Note: the PDK is modified. The flow below ran on ASAP7 with modified .lib files, in which the cells' delays, pin capacitances and power were randomly rescaled. The results are therefore not those of the original ASAP7. The other PDK files (.lef, .gds, wire RC) are unchanged.

`config.mk`:
```
export PLATFORM = asap7
export DESIGN_NAME = byte_reg_target
export DESIGN_NICKNAME = d
export VERILOG_FILES = /design/src/rtl/byte_reg_target_pkg.sv /design/src/rtl/byte_sync_fifo.sv /design/src/rtl/byte_reg_target.sv
export SDC_FILE = /design/constraint.sdc
export NUM_CORES = 1
export LEC_CHECK = 0
export BC_NLDM_LIB_FILES = /design/modified/asap7sc7p5t_AO_RVT_FF_nldm_211120.lib /design/modified/asap7sc7p5t_INVBUF_RVT_FF_nldm_220122.lib /design/modified/asap7sc7p5t_OA_RVT_FF_nldm_211120.lib /design/modified/asap7sc7p5t_SIMPLE_RVT_FF_nldm_211120.lib /design/modified/asap7sc7p5t_SEQ_RVT_FF_nldm_220123.lib
export BUFFER_PORTS_ARGS = -buffer_cell BUFx2_ASAP7_75t_R
export CAP_MARGIN = 30
export CORE_UTILIZATION = 35
export CORNER = BC
export DETAILED_ROUTE_END_ITERATION = 10
export PLACE_DENSITY_LB_ADDON = 0.25
export REMOVE_ABC_BUFFERS = 1
export SYNTH_ARGS = -nofsm -noshare
export SYNTH_HDL_FRONTEND = slang
export SYNTH_HIERARCHICAL = 1
export SYNTH_MINIMUM_KEEP_SIZE = 0
export SYNTH_SLANG_ARGS = --single-unit
export TNS_END_PERCENT = 20
```
`constraint.sdc`:
```
# times in ps, capacitances in fF
create_clock -name clk -period 940 [get_ports clk]
set_input_delay 141 -clock clk [delete_from_list [all_inputs] [get_ports clk]]
set_output_delay 141 -clock clk [all_outputs]
set_load 5 [all_outputs]
```
`src/rtl/byte_reg_target_pkg.sv`:
```
// Shared definitions for the byte-wide register target: address map
// constants, responder FSM encoding and the STATUS byte packing helper.
package byte_reg_target_pkg;

  localparam logic [15:0] ADDR_TXDATA = 16'h0100;
  localparam logic [15:0] ADDR_STATUS = 16'h0101;
  localparam logic [15:0] ADDR_ID     = 16'h0102;

  typedef enum logic [1:0] {
    IDLE = 2'd0,
    WAIT = 2'd1,
    RESP = 2'd2
  } state_t;

  // STATUS layout: {full, empty, 2'b00, level[3:0]}
  function automatic logic [7:0] status_byte(input logic full,
                                             input logic empty,
                                             input logic [3:0] level);
    return {full, empty, 2'b00, level};
  endfunction

endpackage

```
`src/rtl/byte_sync_fifo.sv`:
```
// Single-clock byte FIFO. Pointers carry one extra wrap bit so that full
// and empty are told apart by the MSB compare. Pushes while full and pops
// while empty are ignored.
module byte_sync_fifo #(
  parameter int DEPTH = 8
) (
  input  logic       clk,
  input  logic       rst_n,
  input  logic       push,
  input  logic [7:0] wdata,
  output logic       full,
  input  logic       pop,
  output logic [7:0] rdata,
  output logic       empty,
  output logic [3:0] level
);

  localparam int AW = $clog2(DEPTH);

  logic [AW:0] wr_ptr_reg;
  logic [AW:0] rd_ptr_reg;
  logic [AW:0] fill;
  logic [7:0]  mem [DEPTH];
  logic        do_push;
  logic        do_pop;

  assign empty   = (wr_ptr_reg == rd_ptr_reg);
  assign full    = (wr_ptr_reg[AW] != rd_ptr_reg[AW]) &&
                   (wr_ptr_reg[AW-1:0] == rd_ptr_reg[AW-1:0]);
  assign do_push = push && !full;
  assign do_pop  = pop && !empty;
  assign fill    = wr_ptr_reg - rd_ptr_reg;
  assign level   = 4'(fill);
  assign rdata   = mem[rd_ptr_reg[AW-1:0]];

  // Pointer update; reset flushes the FIFO without touching storage.
  always_ff @(posedge clk or negedge rst_n) begin
    if (!rst_n) begin
      wr_ptr_reg <= '0;
      rd_ptr_reg <= '0;
    end else begin
      if (do_push) wr_ptr_reg <= wr_ptr_reg + 1'b1;
      if (do_pop)  rd_ptr_reg <= rd_ptr_reg + 1'b1;
    end
  end

  // Storage write; no reset so it can map onto distributed/block RAM.
  always_ff @(posedge clk) begin
    if (do_push) mem[wr_ptr_reg[AW-1:0]] <= wdata;
  end

endmodule

```
`src/rtl/byte_reg_target.sv`:
```
// Byte-wide request responder: scratch bytes, ID, STATUS and a TX FIFO.
// A transfer is captured in IDLE, waits WAIT_CYCLES+1 cycles in WAIT and
// completes with a single ready pulse in RESP, where the side effect is
// committed. All outputs decode registered state only, never valid.
module byte_reg_target
  import byte_reg_target_pkg::*;
#(
  parameter int         REG_NUM     = 4,
  parameter int         FIFO_DEPTH  = 8,
  parameter int         WAIT_CYCLES = 0,
  parameter logic [7:0] ID_VALUE    = 8'hA5
) (
  input  logic        clk,
  input  logic        rst_n,
  input  logic        valid,
  input  logic        read,
  input  logic [15:0] addr,
  input  logic [7:0]  wdata,
  output logic [7:0]  rdata,
  output logic        ready,
  output logic        err,
  output logic [7:0]  tx_data,
  output logic        tx_valid,
  input  logic        tx_ready
);

  state_t      state_reg;
  state_t      state_next;
  logic [2:0]  wait_cnt_reg;
  logic [2:0]  wait_cnt_next;
  logic        capture;
  logic [15:0] addr_reg;
  logic        read_reg;
  logic [7:0]  wdata_reg;
  logic [7:0]  scratch_reg [REG_NUM];
  logic [7:0]  scratch_rd;

  logic        hit_scratch;
  logic        hit_tx;
  logic        hit_status;
  logic        hit_id;
  logic        resp_err;
  logic [7:0]  resp_data;

  logic        fifo_push;
  logic        fifo_pop;
  logic        fifo_full;
  logic        fifo_empty;
  logic [7:0]  fifo_rdata;
  logic [3:0]  fifo_level;

  // FSM state, wait counter and captured request.
  always_ff @(posedge clk or negedge rst_n) begin
    if (!rst_n) begin
      state_reg    <= IDLE;
      wait_cnt_reg <= '0;
      addr_reg     <= '0;
      read_reg     <= 1'b0;
      wdata_reg    <= '0;
    end else begin
      state_reg    <= state_next;
      wait_cnt_reg <= wait_cnt_next;
      if (capture) begin
        addr_reg  <= addr;
        read_reg  <= read;
        wdata_reg <= wdata;
      end
    end
  end

  // Next state: dropping valid in WAIT aborts with no side effect.
  always_comb begin
    state_next    = state_reg;
    wait_cnt_next = wait_cnt_reg;
    capture       = 1'b0;
    case (state_reg)
      IDLE: begin
        if (valid) begin
          capture       = 1'b1;
          wait_cnt_next = 3'(WAIT_CYCLES);
          state_next    = WAIT;
        end
      end
      WAIT: begin
        if (!valid) begin
          state_next = IDLE;
        end else if (wait_cnt_reg == 3'd0) begin
          state_next = RESP;
        end else begin
          wait_cnt_next = wait_cnt_reg - 3'd1;
        end
      end
      RESP:    state_next = IDLE;
      default: state_next = IDLE;
    endcase
  end

  assign hit_scratch = (addr_reg < 16'(REG_NUM));
  assign hit_tx      = (addr_reg == ADDR_TXDATA);
  assign hit_status  = (addr_reg == ADDR_STATUS);
  assign hit_id      = (addr_reg == ADDR_ID);

  // Scratch read mux over the captured address.
  always_comb begin
    scratch_rd = '0;
    for (int i = 0; i < REG_NUM; i++) begin
      if (addr_reg == 16'(i)) scratch_rd = scratch_reg[i];
    end
  end

  // Response decode; anything not explicitly legal is an error.
  always_comb begin
    resp_err  = 1'b1;
    resp_data = '0;
    if (hit_scratch) begin
      resp_err = 1'b0;
      if (read_reg) resp_data = scratch_rd;
    end else if (hit_tx) begin
      // Fullness is the pre-cycle state; a same-cycle pop does not help.
      if (!read_reg && !fifo_full) resp_err = 1'b0;
    end else if (hit_status) begin
      if (read_reg) begin
        resp_err  = 1'b0;
        resp_data = status_byte(fifo_full, fifo_empty, fifo_level);
      end
    end else if (hit_id) begin
      if (read_reg) begin
        resp_err  = 1'b0;
        resp_data = ID_VALUE;
      end
    end
  end

  assign ready     = (state_reg == RESP);
  assign err       = ready && resp_err;
  assign rdata     = (ready && !resp_err) ? resp_data : 8'h00;
  assign fifo_push = ready && hit_tx && !read_reg && !fifo_full;

  // Scratch bytes commit on the RESP cycle of a write.
  always_ff @(posedge clk or negedge rst_n) begin
    if (!rst_n) begin
      for (int i = 0; i < REG_NUM; i++) scratch_reg[i] <= '0;
    end else if (ready && !read_reg && hit_scratch) begin
      for (int i = 0; i < REG_NUM; i++) begin
        if (addr_reg == 16'(i)) scratch_reg[i] <= wdata_reg;
      end
    end
  end

  byte_sync_fifo #(
    .DEPTH(FIFO_DEPTH)
  ) u_tx_fifo (
    .clk   (clk),
    .rst_n (rst_n),
    .push  (fifo_push),
    .wdata (wdata_reg),
    .full  (fifo_full),
    .pop   (fifo_pop),
    .rdata (fifo_rdata),
    .empty (fifo_empty),
    .level (fifo_level)
  );

  assign tx_valid = !fifo_empty;
  assign fifo_pop = tx_valid && tx_ready;
  // Storage is unreset, so hide it while nothing is queued.
  assign tx_data  = fifo_empty ? 8'h00 : fifo_rdata;

endmodule

```
`asap7_excerpts/config.mk`:
```
# From asap7/config.mk (excerpt)
# A value set with ?= is a default, which the design's own settings replace.
export DONT_USE_CELLS          = *x1p*_ASAP7* *xp*_ASAP7*
export DONT_USE_CELLS          += SDF* ICG*
export MIN_ROUTING_LAYER       ?= M2
export MIN_CLK_ROUTING_LAYER   ?= M4
export MAX_ROUTING_LAYER       ?= M7
```
`asap7_excerpts/tech.lef`:
```
# From asap7/lef/asap7_tech_1x_201209.lef (excerpt)
LAYER M2
  TYPE ROUTING ;
  DIRECTION HORIZONTAL ;
  WIDTH 0.018 ;
  PITCH 0.045 0.036 ;
END M2
LAYER M3
  TYPE ROUTING ;
  DIRECTION VERTICAL ;
  PITCH 0.036 ;
  WIDTH 0.018 ;
END M3
LAYER M4
  TYPE ROUTING ;
  DIRECTION HORIZONTAL ;
  PITCH 0.048 ;
  WIDTH 0.024 ;
END M4
LAYER M5
  TYPE ROUTING ;
  DIRECTION VERTICAL ;
  PITCH 0.048 ;
  WIDTH 0.024 ;
END M5
LAYER M6
  TYPE ROUTING ;
  DIRECTION HORIZONTAL ;
  PITCH 0.064 ;
  WIDTH 0.032 ;
END M6
LAYER M7
  TYPE ROUTING ;
  DIRECTION VERTICAL ;
  PITCH 0.064 ;
  WIDTH 0.032 ;
  TYPE ROUTING ;
  DIRECTION VERTICAL ;
END M7
# From asap7/lef/asap7sc7p5t_28_R_1x_220121a.lef (excerpt)
SITE asap7sc7p5t
  CLASS CORE ;
  SIZE 0.054 BY 0.270 ;
END asap7sc7p5t
```
`asap7_excerpts/setRC.tcl`:
```
# From asap7/setRC.tcl (excerpt)
# kohm/um and fF/um, for estimates until the routed wires are extracted.
set_layer_rc -layer M2 -resistance 4.62311E-02 -capacitance 1.84542E-01
set_layer_rc -layer M3 -resistance 3.63251E-02 -capacitance 1.53955E-01
set_layer_rc -layer M4 -resistance 2.03083E-02 -capacitance 1.89434E-01
set_layer_rc -layer M5 -resistance 1.93005E-02 -capacitance 1.71593E-01
set_layer_rc -layer M6 -resistance 1.18619E-02 -capacitance 1.76146E-01
set_layer_rc -layer M7 -resistance 1.25311E-02 -capacitance 1.47030E-01
set_wire_rc -signal -resistance 3.23151E-02 -capacitance 1.73323E-01
set_wire_rc -clock -resistance 5.13971E-02 -capacitance 1.44549E-01
```
`asap7_excerpts/modified/cells.lib`:
```
/* modified .lib (not the original values) */
/* Excerpt of the modified library that the flow read. Cells: for some kinds of gate, the type with
   the most total area after synthesis of run 1. Some cells of the worst setup path after synthesis
   of run 1 are included. Delay tables are given for some arcs of that path, cut to the rows and
   columns near its slews and loads. Of an arc's conditions, only those that set its delay on the
   path are kept. The other tables are samples, cut to their first index points. All files have the
   units and conditions of the first. Other cells, attributes and tables are omitted. */
/* /design/modified/asap7sc7p5t_AO_RVT_FF_nldm_211120.lib (modified) */
library (asap7sc7p5t_AO_RVT_FF_nldm_211120) {
  delay_model : table_lookup;
  capacitive_load_unit (1,ff);
  leakage_power_unit : "1pW";
  time_unit : "1ps";
  voltage_unit : "1V";
  input_threshold_pct_fall : 50;
  input_threshold_pct_rise : 50;
  nom_voltage : 0.77;
  output_threshold_pct_fall : 50;
  output_threshold_pct_rise : 50;
  slew_lower_threshold_pct_fall : 10;
  slew_lower_threshold_pct_rise : 10;
  slew_upper_threshold_pct_fall : 90;
  slew_upper_threshold_pct_rise : 90;
  lu_table_template (delay_template_7x7_x1) {
    variable_1 : input_net_transition;
    variable_2 : total_output_net_capacitance;
  }
  power_lut_template (power_template_7x7_x1) {
    variable_1 : input_transition_time;
    variable_2 : total_output_net_capacitance;
  }
  cell (AO21x1_ASAP7_75t_R) {
    area : 0.08748;
    leakage_power () {
      value : 52.4897;
    }
    pin (Y) {
      direction : output;
      function : "(A1 * A2) + (B)";
      timing () {
        related_pin : "A1";
        timing_sense : positive_unate;
        timing_type : combinational;
        cell_rise (delay_template_7x7_x1) {
          index_1 ("5, 10, 20");
          index_2 ("0.72, 1.44");
          values ( \
            "15.0127, 17.7822", \
            "16.0817, 18.8557", \
            "17.8515, 20.6763" \
          );
        }
      }
      internal_power () {
        related_pin : "B";
        when : "(!A1 * !A2)";
        rise_power (power_template_7x7_x1) {
          index_1 ("5, 10, 20");
          index_2 ("0.72, 1.44, 2.88");
          values ( \
            "0.183108, 0.191722, 0.199192", \
            "0.174316, 0.181404, 0.189136", \
            "0.169168, 0.175593, 0.183759" \
          );
        }
      }
    }
    pin (A1) {
      direction : input;
      capacitance : 0.570407;
      rise_capacitance : 0.570407;
      fall_capacitance : 0.562669;
    }
    pin (A2) {
      direction : input;
      capacitance : 0.583439;
      rise_capacitance : 0.583439;
      fall_capacitance : 0.583281;
    }
    pin (B) {
      direction : input;
      capacitance : 0.583706;
      rise_capacitance : 0.576673;
      fall_capacitance : 0.583706;
    }
  }
}
/* /design/modified/asap7sc7p5t_INVBUF_RVT_FF_nldm_220122.lib (modified) */
library (asap7sc7p5t_INVBUF_RVT_FF_nldm_211120) {
  lu_table_template (delay_template_7x7_x1) {
    variable_1 : input_net_transition;
    variable_2 : total_output_net_capacitance;
  }
  cell (BUFx12f_ASAP7_75t_R) {
    area : 0.26244;
    pin (Y) {
      direction : output;
      function : "A";
      timing () {
        related_pin : "A";
        timing_sense : positive_unate;
        timing_type : combinational;
        cell_fall (delay_template_7x7_x1) {
          index_1 ("10, 20, 40");
          index_2 ("5.76, 11.52");
          values ( \
            "24.6615, 27.7733", \
            "30.0192, 33.155", \
            "37.7793, 41.0758" \
          );
        }
      }
    }
    pin (A) {
      direction : input;
      capacitance : 2.54971;
      rise_capacitance : 2.54971;
      fall_capacitance : 2.54497;
    }
  }
  cell (BUFx2_ASAP7_75t_R) {
    area : 0.0729;
    leakage_power () {
      value : 53.9267;
    }
    pin (Y) {
      direction : output;
      function : "A";
    }
    pin (A) {
      direction : input;
      capacitance : 0.565501;
      rise_capacitance : 0.565501;
      fall_capacitance : 0.565172;
    }
  }
  cell (INVx1_ASAP7_75t_R) {
    area : 0.04374;
    leakage_power () {
      value : 24.136;
    }
    pin (Y) {
      direction : output;
      function : "!A";
      timing () {
        related_pin : "A";
        timing_sense : negative_unate;
        timing_type : combinational;
        cell_rise (delay_template_7x7_x1) {
          index_1 ("10, 20");
          index_2 ("0.72, 1.44");
          values ( \
            "11.8374, 15.7026", \
            "15.5485, 20.6827" \
          );
        }
      }
    }
    pin (A) {
      direction : input;
      capacitance : 0.615344;
      rise_capacitance : 0.61531;
      fall_capacitance : 0.615344;
    }
  }
}
/* /design/modified/asap7sc7p5t_OA_RVT_FF_nldm_211120.lib (modified) */
library (asap7sc7p5t_OA_RVT_FF_nldm_211120) {
  lu_table_template (delay_template_7x7_x1) {
    variable_1 : input_net_transition;
    variable_2 : total_output_net_capacitance;
  }
  cell (OA21x2_ASAP7_75t_R) {
    area : 0.10206;
    leakage_power () {
      value : 91.1626;
    }
    pin (Y) {
      direction : output;
      function : "(A1 * B) + (A2 * B)";
      timing () {
        related_pin : "A2";
        timing_sense : positive_unate;
        timing_type : combinational;
        cell_fall (delay_template_7x7_x1) {
          index_1 ("5, 10");
          index_2 ("1.44, 2.88, 5.76");
          values ( \
            "26.1807, 30.0325, 36.4241", \
            "28.3462, 32.1189, 38.5048" \
          );
        }
      }
    }
    pin (A1) {
      direction : input;
      capacitance : 0.537971;
      rise_capacitance : 0.530804;
      fall_capacitance : 0.537971;
    }
    pin (A2) {
      direction : input;
      capacitance : 0.564186;
      rise_capacitance : 0.564186;
      fall_capacitance : 0.564126;
    }
    pin (B) {
      direction : input;
      capacitance : 0.553599;
      rise_capacitance : 0.553599;
      fall_capacitance : 0.547449;
    }
  }
}
/* /design/modified/asap7sc7p5t_SIMPLE_RVT_FF_nldm_211120.lib (modified) */
library (asap7sc7p5t_SIMPLE_RVT_FF_nldm_250407) {
  lu_table_template (delay_template_7x7) {
    variable_1 : input_net_transition;
    variable_2 : total_output_net_capacitance;
  }
  power_lut_template (power_template_7x7) {
    variable_1 : input_transition_time;
    variable_2 : total_output_net_capacitance;
  }
  cell (AND2x2_ASAP7_75t_R) {
    area : 0.08748;
    pin (Y) {
      direction : output;
      function : "(A * B)";
      timing () {
        related_pin : "B";
        timing_sense : positive_unate;
        timing_type : combinational;
        cell_fall (delay_template_7x7) {
          index_1 ("5, 10, 20");
          index_2 ("1.44, 2.88");
          values ( \
            "16.4367, 19.0837", \
            "18.3744, 21.0216", \
            "22.1481, 24.7773" \
          );
        }
      }
    }
    pin (A) {
      direction : input;
      capacitance : 0.446766;
      rise_capacitance : 0.446766;
      fall_capacitance : 0.437846;
    }
    pin (B) {
      direction : input;
      capacitance : 0.455839;
      rise_capacitance : 0.45515;
      fall_capacitance : 0.455839;
    }
  }
  cell (AND3x1_ASAP7_75t_R) {
    area : 0.08748;
    cell_leakage_power : 31.5963;
    leakage_power () {
      value : 31.5963;
    }
    pin (Y) {
      direction : output;
      function : "(A * B * C)";
    }
    pin (A) {
      direction : input;
      capacitance : 0.516124;
      rise_capacitance : 0.515413;
      fall_capacitance : 0.516124;
    }
    pin (B) {
      direction : input;
      capacitance : 0.483833;
      rise_capacitance : 0.483833;
      fall_capacitance : 0.475008;
    }
    pin (C) {
      direction : input;
      capacitance : 0.509879;
      rise_capacitance : 0.509879;
      fall_capacitance : 0.500448;
    }
  }
  cell (FAx1_ASAP7_75t_R) {
    area : 0.20412;
    cell_leakage_power : 90.1666;
    leakage_power () {
      value : 90.1666;
    }
    pin (CON) {
      direction : output;
      function : "(!A * !B) + (!A * !CI) + (!B * !CI)";
      timing () {
        related_pin : "A";
        timing_sense : negative_unate;
        timing_type : combinational;
        cell_rise (delay_template_7x7) {
          index_1 ("5, 10, 20");
          index_2 ("0.72, 1.44");
          values ( \
            "17.2767, 21.926", \
            "18.9425, 23.6074", \
            "21.9897, 26.6543" \
          );
        }
      }
    }
    pin (SN) {
      direction : output;
      function : "(A * B * !CI) + (A * !B * CI) + (!A * B * CI) + (!A * !B * !CI)";
    }
    pin (A) {
      direction : input;
      capacitance : 1.63462;
      rise_capacitance : 1.63462;
      fall_capacitance : 1.63312;
    }
    pin (B) {
      direction : input;
      capacitance : 1.79358;
      rise_capacitance : 1.79097;
      fall_capacitance : 1.79358;
    }
    pin (CI) {
      direction : input;
      capacitance : 1.32103;
      rise_capacitance : 1.31923;
      fall_capacitance : 1.32103;
    }
  }
  cell (NAND2x1_ASAP7_75t_R) {
    area : 0.08748;
    cell_leakage_power : 39.4323;
    leakage_power () {
      value : 39.4323;
    }
    pin (Y) {
      direction : output;
      function : "(!A) + (!B)";
      timing () {
        related_pin : "A";
        timing_sense : negative_unate;
        timing_type : combinational;
        cell_rise (delay_template_7x7) {
          index_1 ("5, 10");
          index_2 ("0.72, 1.44");
          values ( \
            "10.5467, 13.2698", \
            "12.7758, 15.5152" \
          );
        }
      }
      internal_power () {
        related_pin : "B";
        rise_power (power_template_7x7) {
          index_1 ("5, 10");
          index_2 ("0.72, 1.44, 2.88");
          values ( \
            "0.497265, 0.543671, 0.586132", \
            "0.453535, 0.493797, 0.540628" \
          );
        }
      }
    }
    pin (A) {
      direction : input;
      capacitance : 0.798445;
      rise_capacitance : 0.798445;
      fall_capacitance : 0.773529;
    }
    pin (B) {
      direction : input;
      capacitance : 0.799607;
      rise_capacitance : 0.798416;
      fall_capacitance : 0.799607;
    }
  }
  cell (NOR2x1_ASAP7_75t_R) {
    area : 0.08748;
    cell_leakage_power : 26.6063;
    leakage_power () {
      value : 26.6063;
    }
    pin (Y) {
      direction : output;
      function : "(!A * !B)";
      timing () {
        related_pin : "A";
        timing_sense : negative_unate;
        timing_type : combinational;
        cell_rise (delay_template_7x7) {
          index_1 ("5, 10, 20");
          index_2 ("0.72, 1.44");
          values ( \
            "8.71783, 11.145", \
            "10.2837, 12.7884", \
            "12.3011, 15.2874" \
          );
        }
      }
    }
    pin (A) {
      direction : input;
      capacitance : 1.03497;
      rise_capacitance : 1.00011;
      fall_capacitance : 1.03497;
    }
    pin (B) {
      direction : input;
      capacitance : 1.04898;
      rise_capacitance : 1.04898;
      fall_capacitance : 1.04712;
    }
  }
  cell (OR3x1_ASAP7_75t_R) {
    area : 0.08748;
    cell_leakage_power : 31.3069;
    leakage_power () {
      value : 31.3069;
    }
    pin (Y) {
      direction : output;
      function : "(A) + (B) + (C)";
    }
    pin (A) {
      direction : input;
      capacitance : 0.68638;
      rise_capacitance : 0.68638;
      fall_capacitance : 0.68509;
    }
    pin (B) {
      direction : input;
      capacitance : 0.643846;
      rise_capacitance : 0.631533;
      fall_capacitance : 0.643846;
    }
    pin (C) {
      direction : input;
      capacitance : 0.678581;
      rise_capacitance : 0.664821;
      fall_capacitance : 0.678581;
    }
  }
  cell (OR4x2_ASAP7_75t_R) {
    area : 0.11664;
    pin (Y) {
      direction : output;
      function : "(A) + (B) + (C) + (D)";
      timing () {
        related_pin : "D";
        timing_sense : positive_unate;
        timing_type : combinational;
        cell_fall (delay_template_7x7) {
          index_1 ("5, 10");
          index_2 ("2.88, 5.76");
          values ( \
            "58.6034, 67.4144", \
            "59.9579, 68.7614" \
          );
        }
      }
    }
    pin (A) {
      direction : input;
      capacitance : 0.689801;
      rise_capacitance : 0.689801;
      fall_capacitance : 0.688595;
    }
    pin (B) {
      direction : input;
      capacitance : 0.644669;
      rise_capacitance : 0.632387;
      fall_capacitance : 0.644669;
    }
    pin (C) {
      direction : input;
      capacitance : 0.642267;
      rise_capacitance : 0.629461;
      fall_capacitance : 0.642267;
    }
    pin (D) {
      direction : input;
      capacitance : 0.661201;
      rise_capacitance : 0.646814;
      fall_capacitance : 0.661201;
    }
  }
  cell (TIEHIx1_ASAP7_75t_R) {
    area : 0.04374;
    cell_leakage_power : 0.415126;
    leakage_power () {
      value : 0.415126;
    }
    pin (H) {
      direction : output;
      function : "1";
    }
  }
  cell (XOR2x2_ASAP7_75t_R) {
    area : 0.16038;
    cell_leakage_power : 107.25;
    leakage_power () {
      value : 107.25;
    }
    pin (Y) {
      direction : output;
      function : "(A * !B) + (!A * B)";
      timing () {
        related_pin : "B";
        timing_sense : positive_unate;
        timing_type : combinational;
        when : "!A";
        cell_fall (delay_template_7x7) {
          index_1 ("10, 20, 40");
          index_2 ("1.44, 2.88, 5.76");
          values ( \
            "20.7624, 23.441, 27.8479", \
            "23.1847, 25.8612, 30.2682", \
            "27.2636, 30.0006, 34.4794" \
          );
        }
      }
    }
    pin (A) {
      direction : input;
      capacitance : 0.936076;
      rise_capacitance : 0.863596;
      fall_capacitance : 0.936076;
    }
    pin (B) {
      direction : input;
      capacitance : 1.01684;
      rise_capacitance : 1.01684;
      fall_capacitance : 1.01069;
    }
  }
}
/* /design/modified/asap7sc7p5t_SEQ_RVT_FF_nldm_220123.lib (modified) */
library (asap7sc7p5t_SEQ_RVT_FF_nldm_220123) {
  lu_table_template (delay_template_7x7) {
    variable_1 : input_net_transition;
    variable_2 : total_output_net_capacitance;
  }
  power_lut_template (passive_power_template_7x1) {
    variable_1 : input_transition_time;
  }
  cell (DFFASRHQNx1_ASAP7_75t_R) {
    area : 0.37908;
    leakage_power () {
      value : 152.537;
    }
    pin (QN) {
      direction : output;
      function : "IQN";
      timing () {
        related_pin : "CLK";
        timing_sense : non_unate;
        timing_type : rising_edge;
        cell_fall (delay_template_7x7) {
          index_1 ("5, 10");
          index_2 ("1.44, 2.88, 5.76");
          values ( \
            "59.8522, 69.1998, 83.4571", \
            "62.1273, 71.4759, 85.7289" \
          );
        }
      }
    }
    pin (CLK) {
      direction : input;
      capacitance : 0.467931;
      rise_capacitance : 0.467931;
      fall_capacitance : 0.467751;
      internal_power () {
        when : "(!D * !RESETN * !SETN * !QN)";
        rise_power (passive_power_template_7x1) {
          index_1 ("5, 10");
          values ( \
            "0.424815, 0.418668" \
          );
        }
      }
    }
    pin (D) {
      direction : input;
      capacitance : 0.579789;
      rise_capacitance : 0.579789;
      fall_capacitance : 0.577075;
    }
    pin (RESETN) {
      direction : input;
      capacitance : 0.746705;
      rise_capacitance : 0.746705;
      fall_capacitance : 0.744282;
    }
    pin (SETN) {
      direction : input;
      capacitance : 1.08295;
      rise_capacitance : 1.08076;
      fall_capacitance : 1.08295;
    }
    ff (IQN,IQNN) {
      clear : "!SETN";
      clocked_on : "CLK";
      next_state : "!D";
      preset : "!RESETN";
    }
  }
}
```
The following results are with the modified .lib, not the original.
**Use of the excerpt's cells after synthesis of run 1**

Cells by type:

| cell type | number | area of all instances (um^2) |
|---|---|---|
| DFFASRHQNx1 | 70 | 26.536 |
| AO21x1 | 98 | 8.573 |
| NAND2x1 | 80 | 6.998 |
| AND3x1 | 75 | 6.561 |
| OA21x2 | 58 | 5.919 |
| INVx1 | 101 | 4.418 |
| NOR2x1 | 39 | 3.412 |
| BUFx2 | 32 | 2.333 |
| AND2x2 | 26 | 2.274 |
| OR3x1 | 14 | 1.225 |
| XOR2x2 | 7 | 1.123 |
| BUFx12f | 1 | 0.262 |
| FAx1 | 1 | 0.204 |
| OR4x2 | 1 | 0.117 |
| TIEHIx1 | 2 | 0.087 |
| other types (18) | 182 | 33.199 |
| total | 787 | 103.241 |

**Slew, load and delay along the worst setup path after synthesis of run 1**

OpenSTA, ideal clock, no wires.

- Path type: register to output
- Clock arrival at the launching flip-flop: 0.0 ps

Arc by arc:

| cell type | arc | edges | input transition (ps) | output load (fF) | cell delay (ps) |
|---|---|---|---|---|---|
| DFFASRHQNx1 | CLK to QN | rise to fall | 0.0 | 2.47 | 64.3 |
| BUFx3 | A to Y | fall to fall | 36.5 | 4.69 | 42.9 |
| XOR2x2 | B to Y | fall to fall | 21.4 | 1.32 | 23.3 |
| OR4x2 | D to Y | fall to fall | 8.8 | 4.35 | 64.1 |
| BUFx12f | A to Y | fall to fall | 33.1 | 11.32 | 38.2 |
| BUFx6f | A to Y | fall to fall | 18.0 | 5.51 | 30.8 |
| INVx1 | A to Y | fall to rise | 14.9 | 1.28 | 17.1 |
| INVx1 | A to Y | rise to fall | 21.0 | 0.88 | 14.6 |
| AND3x1 | B to Y | fall to fall | 17.2 | 0.56 | 16.5 |
| OA21x2 | A2 to Y | fall to fall | 7.5 | 1.50 | 27.4 |
| AND2x2 | B to Y | fall to fall | 12.8 | 2.74 | 21.8 |
| OA21x2 | B to Y | fall to fall | 14.3 | 5.00 | 31.6 |

- Data arrival time: 392.8 ps
- Required time: 799.0 ps
- Slack: 406.2 ps

The following results are with the modified .lib, not the original.
==> metrics.md, run 1 <==
| Metric | Value |
|---|---|
| Seq/Total Area, Yosys | a little over two fifths |
| Diodes inserted | 0 |
| VDD IR max | between 2 and 2.5 mV |
| Worst Setup End Kind | primary output |
| Worst skew pair latency | 121 ps |
| Share of cells above drive strength 1 | 28.09% |
| XOR/XNOR Fraction of Synth Area | 1.864% |
| Worst path slowest cell | DFFASRHQNx1 |
| Root Driver | BUFx4 |
| Period minus WS final | 774.1 ps |
| Worst Path Required | 799 ps |
| Die area | 367.6 µm² |
| Netlist Area Pre-Place | approximately 100 µm² |
| Final Net Count | around 910 |
| FILL cells | 1505 |
| Syn avg cell area | 0.1312 µm² |
| Max-cap violation count | 0 |
| Fmax | approximately 1300 MHz |
| CORE AREA | 291.2 µm² |
| Die Y | 19.17 µm |
| Kind of critical path | reg -> out |
| Port bufs | 47 |
| Synth cell types | 33 |
| Number of global-route vias before repair | 6199 |
| Number of synthesis warnings | 33 |
| CP max stage delay | 168 ps |
| Vias per cell | 6.997 |
| WP buf/inv | 3 |
| Via count | 7109 |
| Largest net degree at the start of global routing | 59 |
| Ys flop type | DFFASRHQNx1 |
| Num rows | 63 |
| Simple-gate share of the synthesized area | 24.15% |
| Gate Count Post-Synth | about 790 |
| Most common cell after layout, fill and taps aside | INVx1 |
| Fin. Hold Viols | 0 |
| Die span in x | 19.17 µm |
| Worst Skew | 10.30 ps |
| I/O Pins | 48 |
| Resized cells post-CTS | 0 |
| Post-Route WL | 2152 µm |
| Area contributors post-synth | DFFASRHQNx1, DFFHQNx1, AO21x1, NAND2x1, AND3x1 |
| Worst Hold Class | in -> async |
| CP arrival | 633 ps |
| Core Util, Final | 39.99% |
| Final Cycle Share | 82.35% |
| R2r startpoint | u_tx_fifo/rd_ptr_reg[1] |
| # hold bufs at CTS | 0 |
| Post-synthesis register bit count | 134 |
| First-pass GRT wire length | 3355 µm |
| Number of flip-flops under the largest register name | 64 |
| Initial Utilization | roughly 35% |
| Initial DRC count | 170 |
| RSZ-0062 raised after global routing | false |
| Area growth, synth to finish | 12.78% |
| Placer Congestion | 0.5548 |
| Most frequent cells in the layout | INVx1, AO21x1, NAND2x1 |
| Compound-Gate Fraction of Synth Area | 21.00% |
| Critical Path Start | u_tx_fifo/rd_ptr_reg[1] |
| Adder-Cell Fraction of Synth Area | less than 1% |
| Ys async rst share | 52.24% |
| TritonCTS clock tree | built |
| All-layer global routing usage | just over 7% |
| CTS Buffer Depth | 2 |
| DR WL/cell | 2.118 µm |
| Post-CTS setup buffer count | 0 |
| CP Max Fanout | 33 |
| Slew @ Worst Pin | 255.8 ps |
| Max Slew Vio Count | 0 |
| Setup TNS | 0 ps |
| Residual DRC | 0 |
| DRT Pass-1 Iters | 4 |
| H-tree depth | 4 |
| Clk pin slew, worst setup/hold paths | 27 ps |
| Area leader, netlist | DFFASRHQNx1 |
| Slew HR | 20.05% |
| Leakage power | 45.59 nW |
| Clk sinks | 134 |
| Antenna viol nets, final | 0 |
| PD cells | 8229 nW/µm² |
| Outcome | complete, no violations |
| Setup crit start kind | flip-flop |
| HPWL after detailed placement | 1444 µm |
| Main combinational cell family by area after synthesis | simple AND/OR/NAND/NOR gates |
| Critical Path, Cell by Cell | XOR2x2 -> OR4x2 -> INVx1 -> INVx1 -> AND3x1 -> OA21x2 -> AND2x2 -> OA21x2 -> BUFx2 |
| Total global routing overflow | 0 |
| Crit-path leading delay family | flip-flops |
| Area share of the largest cell type after synthesis | 25.70% |
| Num CTS Buffers | 17 |
| Final setup violation count | 0 |
## cells in the mapped netlist, types with 14 or more instances
master / count
DFFASRHQNx1: 70
AND4x1: 16
BUFx2: 32
AND2x2: 26
AO21x1: 98
OA21x2: 58
NAND2x1: 80
NOR2x1: 39
OA211x2: 35
AND3x1: 75
OR3x1: 14
AO21x2: 21
DFFHQNx1: 64
INVx1: 101
## metal layers
metal / up-vias / wire length [µm] / track usage (%)
M3: 331 / 978 / 13.13
M6: 0 / 0 / 0
M5: 0 / 47 / 1.782
M4: 55 / 144 / 1.821
M2: 4000 / 981 / 18.90
M7: - / 0 / 0
M1: 2723 / - / -
## kinds of logic after synthesis
logic type / Yosys count
xor+xnor: 12
flops: 134
simple gates: 266
other cells: 2
compound gates: 219
fa+ha+maj: 1
buf+inv: 153
## area by class of cell
class	count	area, µm²	area share, %
Tie cell	70	3.062	2.630
Tap cell	126	3.674	3.156
Clock inverter	13	3.018	2.592
Timing Repair Buffer	53	3.951	3.393
Multi-Input combinational cell	498	48.74	41.86
Inverter	103	4.549	3.907
Sequential cell	134	45.20	38.82
Clock buffer	19	4.243	3.644
## worst paths after layout
path / depth (start not counted) / endpoint / slack [ps]
worst max register to register: 8 / u_tx_fifo/mem[2][6] / 363
worst min register to register: 1 / wait_cnt_reg[2] / 60
min in group clk: 2 / wdata_reg[5] / 34
max in group asynchronous: 2 / u_tx_fifo/wr_ptr_reg[2] / 756
worst min-delay path: 1 / addr_reg[2] / 19
worst max-delay path: 9 / rdata[2] / 166
## through the flow
stage / total power [mW] / area (µm²) / hold slack (ps) / std cells / worst slack (ps)
2_1_floorplan: 0.5564 / 101.6 / 56.80 / 805 / 217.5
3_3_place_gp: 0.6051 / 109.2 / 60.58 / 984 / 296.2
3_5_place_dp: 0.6058 / 109.2 / 60.08 / 984 / 294.6
4_1_cts: 0.9602 / 116.4 / 20.06 / 1016 / 165.3
5_1_grt: 0.9838 / 116.4 / 14.43 / 1016 / 142.7
6_report: 0.9581 / 116.4 / 19.25 / 1016 / 165.9
## power breakdown
part	total, mW	switching [mW]	internal, mW	leakage (nW)
Clock	0.361	0.107	0.254	3.58
Sequential	0.274	0.0234	0.251	14.4
Combinational	0.323	0.129	0.193	27.6
Total	0.958	0.260	0.699	45.6
## worst reg2reg max path: cells and delay by family (launching register included)
| family | cells | stage delay (ps) |
|---|---|---|
| simple gates | 4 | 238 |
| flops | 1 | 168 |
| buf+inv | 2 | 68 |
| xor+xnor | 1 | 55 |
| compound gates | 1 | 35 |
No activity file was read; power rests on OpenSTA's default activity.
==> run 2, diff against run 1 <==
- clock period: 940 -> 670 ps (I/O delays scaled with it)
The following results are with the modified .lib, not the original.
==> run 2 against run 1 <==
Against the previous run: global-route usage about the same; largest cell class unchanged; via count down 0.31%; critical endpoint is now rdata[4]; core utilization about the same; flip-flop and latch count unchanged; register-to-register slack worse by 160 ps; count of clock-buffer cells in the layout up 5; worst hold slack worse by 2.6 ps; clock power up 32%.
==> metrics.md, run 2 (synthesized netlist as in run 1, its figures left out) <==
| Metric | Value |
|---|---|
| Post-Route WL | 2127 µm (-1.2%) |
| Pre-CTS setup slack | 173.0 ps (-121.7 ps) |
| GR Util M3 | 13.18% (+0.049 points) |
| CP max stage delay | 158 ps (-10 ps) |
| Kind of critical path | reg -> out |
| Worst Skew | 7.705 ps (-2.595 ps) |
| TritonCTS clock tree | built |
| Design area | 116.3 µm² (-0.10%) |
| I/O Pins | 48 (unchanged) |
| Share of cells above drive strength 1 | 29.98% (+1.9 points) |
| Worst skew pair latency | 118 ps (-2 ps) |
| Antenna viol nets, final | 0 (unchanged) |
| FILL cells | 1459 (-3.1%) |
| Critical Path, Cell by Cell | INVx1 -> OA21x2 -> OR4x1 -> INVx1 -> BUFx2 |
| Slew @ Worst Pin | 242.2 ps (-13.65 ps) |
| Hold depth | 3 |
| Critical Path Start | addr_reg[1] |
| Die span in x | 19.17 µm (unchanged) |
| Post-CTS setup buffer count | 0 (unchanged) |
| Most used routing layer | M2 |
| Setup crit start kind | flip-flop |
| Final Net Count | 931 (+2.6%) |
| Core Util, Final | 39.95% (-0.040 points) |
| Post-Layout Cell Count | 1040 (+2.4%) |
| RSZ-0062 raised after global routing | false |
| Die area | 367.6 µm² (unchanged) |
| CP arrival | 525 ps (-108 ps) |
| CTS Buffer Depth | 2 (unchanged) |
| Reg-to-Reg End | u_tx_fifo/mem[2][4] |
| Num CTS Buffers | 17 (unchanged) |
| Number of global-route vias before repair | 6423 (+3.6%) |
| Most common cell after layout, fill and taps aside | INVx1 |
| Vias per cell | 6.814 (-2.6%) |
| First-pass GRT wire length | 3389 µm (+1.0%) |
| Final Cycle Share | 93.31% |
| Initial DRC count | 174 (+2.4%) |
| Period minus WS final | 625.2 ps |
| Via count | 7087 (-0.31%) |
| Worst Setup End Kind | primary output |
| Initial Utilization | 35.46% (unchanged) |
| H-tree depth | 4 (unchanged) |
| Total global routing overflow | 0 (unchanged) |
| DRT Pass-1 Iters | 4 (unchanged) |
| Most frequent cells in the layout | INVx1, AO21x1, NAND2x1 |
| Diodes inserted | 0 (unchanged) |
| Port bufs | 47 (unchanged) |
| Setup TNS | 0 ps (unchanged) |
| Die Y | 19.17 µm (unchanged) |
| Max-cap violation count | 0 (unchanged) |
| R2r startpoint | u_tx_fifo/rd_ptr_reg[1] |
| PD cells | 11300 nW/µm² (+37%) |
| Residual DRC | 0 (unchanged) |
| Placer Congestion | 0.5829 (+5.1%) |
| Most frequent cell on the critical path | INVx1 |
| All-layer global routing usage | 7.269% (+0.020 points) |
| Worst Setup EP | rdata[4] |
| Number of flip-flops under the largest register name | 64 (unchanged) |
| Worst Path Required | 570 ps (-230 ps) |
| R2R setup slack | 198 ps (-164 ps) |
| M4 usage | 1.500% (-0.32 points) |
| Area after DPL | 109.1 µm² (about the same) |
| Fin. Hold Viols | 0 (unchanged) |
| Worst path slowest cell | DFFASRHQNx1 |
| Worst Hold Class | in -> reg |
| Slew HR | 24.32% (+4.3 points) |
| Largest net degree at the start of global routing | 76 (+29%) |
| Max Slew Vio Count | 0 (unchanged) |
| R2R depth | 6 (-2) |
| Outcome | complete, no violations |
| Inst Count DP | 983 (-0.10%) |
| Overall power | 1.314 mW (+37%) |
| CP Max Fanout | 30 (-9.1%) |
| CORE AREA | 291.2 µm² (unchanged) |
| Root Driver | BUFx4 |
| Resized cells post-CTS | 0 (unchanged) |
| Fmax | ~1600 MHz |
| DR WL/cell | 2.045 µm (-3.4%) |
| Final WS setup | 44.81 ps (-121.1 ps) |
| Clk pin slew, worst setup/hold paths | 22 ps (-5 ps) |
| Area growth, synth to finish | 12.67% |
| Final Hold Slack | 16.62 ps (-2.625 ps) |
| Leakage power | 45.78 nW (+0.41%) |
| M2 Resource Use GR | 19.04% (+0.14 points) |
| Final setup violation count | 0 (unchanged) |
| Num rows | 63 (unchanged) |
| Clk sinks | 134 (unchanged) |
| VDD IR max | 2.820 mV (+26%) |
| HPWL after detailed placement | 1416 µm (-1.9%) |
-- run 2: changes by cell type in the layout (fill, tap and decap cells not counted), sizes merged --
cell and delta:
BUF +29, INV +2, CKINVDC -7
-- run 2: repair_timing --
| item | CTS | global route |
|---|---|---|
| hold endpoints to repair | 25 | 0 |
| hold buffers | 25 | 0 |
| setup endpoints to repair | 0 | 0 |
-- run 2: cell type report --
type	count	area, µm²	area share (%)
Clock buffer	24	4.651	3.999
Inverter	103	4.549	3.911
Tap cell	126	3.674	3.159
Timing Repair Buffer	77	5.745	4.939
Tie cell	70	3.062	2.632
Sequential cell	134	45.20	38.86
Multi-Input combinational cell	498	48.74	41.90
Clock inverter	8	0.6998	0.6017
-- run 2: worst max-delay path: cells and delay by family, from the launching register on --
kind | cells | cell delay (ps)
buffers and inverters | 3 | 149
AOI/OAI and AO/OA | 1 | 51
DFF | 1 | 158
and+or+nand+nor | 1 | 44
-- run 2: how the worst min path moves through the flow --
stage	from	endpoint	slack [ps]
final	valid	wait_cnt_reg[2]	17
after global routing	valid	wait_cnt_reg[2]	13
after CTS	valid	wait_cnt_reg[2]	14
after detailed placement	wait_cnt_reg[2]	wait_cnt_reg[2]	61
after global placement	wait_cnt_reg[2]	wait_cnt_reg[2]	61
after floorplan	wait_cnt_reg[2]	wait_cnt_reg[2]	57
-- run 2: where the power goes --
part	total, mW	switching [mW]	internal (mW)
registers	0.378	0.0264	0.352
logic	0.457	0.190	0.268
clock network	0.478	0.124	0.354
-- run 2: metal layers --
layer | wire length [µm] | up-vias
M1 | - | 2771
M2 | 969 | 3938
M3 | 962 | 327
M4 | 144 | 51
M5 | 50 | 0
M6 | 0 | 0
M7 | 0 | -
==> run 3, diff against run 2 <==
- CORE_UTILIZATION: 35 -> 30
- PLACE_DENSITY_LB_ADDON: 0.25 -> not set
The following results are with the modified .lib, not the original.
==> run 3 against run 2 <==
Against the previous run: non-clock buffer count up 3; largest power group is now combinational cells; via count up 1.1%; critical endpoint is now rdata[7]; first-iteration DRC count up 12%.
==> metrics.md, run 3 (synthesized netlist as in run 1, its figures left out) <==
| Metric | Value |
|---|---|
| Outcome | complete, no violations |
| Vias per cell | 6.805 (-0.13%) |
| Worst Path Required | 570 ps (about the same) |
| Residual DRC | 0 (unchanged) |
| Number of flip-flops under the largest register name | 64 (unchanged) |
| PD cells | 10800 nW/µm² (-4.4%) |
| M3 wire len | 1007 µm (+4.7%) |
| Resized cells post-CTS | 0 (unchanged) |
| Clk pin slew, worst setup/hold paths | 23 ps (about the same) |
| Num CTS Buffers | 17 (unchanged) |
| FILL cells | 1650 (+13%) |
| Post-Route WL | 2149 µm (+1.0%) |
| Uppermost layer routed | M5 |
| Total global routing overflow | 0 (unchanged) |
| Post-CTS setup buffer count | 0 (unchanged) |
| Area growth, synth to finish | 13.03% |
| Fmax | 1568 MHz (-2.0%) |
| All-layer global routing usage | 6.202% (-1.1 points) |
| Worst Skew | 8.136 ps (+0.4302 ps) |
| Diodes inserted | 0 (unchanged) |
| # hold bufs at CTS | 26 (+4.0%) |
| Share of cells above drive strength 1 | 30.21% (+0.23 points) |
| Die area | 422.3 µm² (+15%) |
| CORE AREA | 340.1 µm² (+17%) |
| Root Driver | BUFx4 |
| Wire length on M4 | 154 µm (+6.9%) |
| Largest net degree at the start of global routing | 76 (unchanged) |
| Period minus WS final | 637.7 ps (+12.55 ps) |
| Die span in x | 20.55 µm (+7.2%) |
| DR WL/cell | 2.041 µm (-0.21%) |
| Initial Utilization | 30.36% (-5.1 points) |
| Num rows | 68 (+7.9%) |
| Worst Hold Class | in -> async |
| Fin. Hold Viols | 0 (unchanged) |
| Die Y | 20.55 µm (+7.2%) |
| Via count | 7166 (+1.1%) |
| Area after DPL | 109.6 µm² (+0.39%) |
| Final Cycle Share | 95.18% (+1.9 points) |
| DRT Pass-1 Iters | 4 (unchanged) |
| Final Net Count | 934 (+0.32%) |
| Port bufs | 47 (unchanged) |
| RSZ-0062 raised after global routing | false |
| CP Max Fanout | 24 (-20%) |
| Placer Congestion | 0.5625 (-3.5%) |
| I/O Pins | 48 (unchanged) |
| Final setup violation count | 0 (unchanged) |
| Slew HR | 19.34% (-5.0 points) |
| Design area | 116.7 µm² (+0.33%) |
| Antenna viol nets, final | 0 (unchanged) |
| H-tree depth | 4 (unchanged) |
| Setup TNS | 0 ps (unchanged) |
| Final WS setup | 32.27 ps (-12.55 ps) |
| VDD IR max | 3.226 mV (+14%) |
| HPWL after detailed placement | 1436 µm (+1.4%) |
| TritonCTS clock tree | built |
| Slew @ Worst Pin | 258.1 ps (+15.93 ps) |
| Worst Setup End Kind | primary output |
| Core Util, Final | 34.32% (-5.6 points) |
| Leakage power | 45.58 nW (-0.42%) |
| Kind of critical path | reg -> out |
| Clk sinks | 134 (unchanged) |
| M2 wire length | 931 µm (-3.9%) |
| Worst skew pair latency | 119 ps (about the same) |
| CTS Buffer Depth | 2 (unchanged) |
| Setup crit start kind | flip-flop |
| First-pass GRT wire length | 3355 µm (-1.0%) |
| Number of global-route vias before repair | 6419 (-0.062%) |
| Max-cap violation count | 0 (unchanged) |
| Max Slew Vio Count | 0 (unchanged) |
| Pre-CTS setup slack | 161.1 ps (-11.84 ps) |
| Most common cell after layout, fill and taps aside | INVx1 |
| Initial DRC count | 195 (+12%) |
| Most frequent cells in the layout | INVx1, AO21x1, NAND2x1 |
| Overall power | 1.260 mW (-4.1%) |
| CP arrival | 537 ps (+13 ps) |
-- run 3: cell count changes in the layout (fill, tap and decap cells not counted), sizes merged --
cell and change:
BUF -4, INV +5, CKINVDC +2
-- run 3: cell type report --
class / count / area (µm²) / area share (%)
multi-input combinational: 498 / 48.74 / 41.77
sequential: 134 / 45.20 / 38.73
clock inverter: 15 / 1.866 / 1.599
inverter: 103 / 4.549 / 3.898
clock buffer: 17 / 3.368 / 2.886
timing repair buffer: 80 / 5.949 / 5.097
tie: 70 / 3.062 / 2.624
tap: 136 / 3.966 / 3.398
-- run 3: critical path, stage by stage (launching register included) --
cell,delay [ps]
DFFASRHQNx1,143
XOR2x2,45
OR4x2,55
INVx1,24
INVx1,17
AND3x1,18
OA21x2,28
AND2x2,24
OA21x2,24
BUFx2,36
-- run 3: worst paths after layout --
kind                                         start                  end  slack (ps)  cells after the start
setup / recovery           u_tx_fifo/rd_ptr_reg[1]             rdata[7]          32                      9
hold / removal                               rst_n          addr_reg[2]          15                      2
setup reg to reg           u_tx_fifo/rd_ptr_reg[1]  u_tx_fifo/mem[2][5]         151                      5
hold reg to reg                    wait_cnt_reg[2]      wait_cnt_reg[2]          60                      1
max in group asynchronous                    rst_n         state_reg[0]         506                      3
min in group clk                             valid      wait_cnt_reg[2]          16                      3
-- run 3: stage by stage --
stage                     hold WS (ps)  cells
after CTS                        12.13   1053
after detailed placement         60.77    995
after floorplan                  56.80    805
after global routing             10.91   1053
final                            15.24   1053
after global placement           60.36    995
-- run 3: per-layer routing --
layer | vias up | GRT usage, %
M5 | 0 | 1.756
M2 | 3978 | 15.57
M4 | 64 | 1.411
M1 | 2777 | -
M3 | 347 | 11.63
M6 | 0 | 0
M7 | - | 0
-- run 3: report_power, final --
group | switching [mW] | leakage, nW | internal (mW)
Combinational | 0.182 | 28.4 | 0.272
Clock | 0.137 | 2.83 | 0.282
Sequential | 0.0347 | 14.4 | 0.352
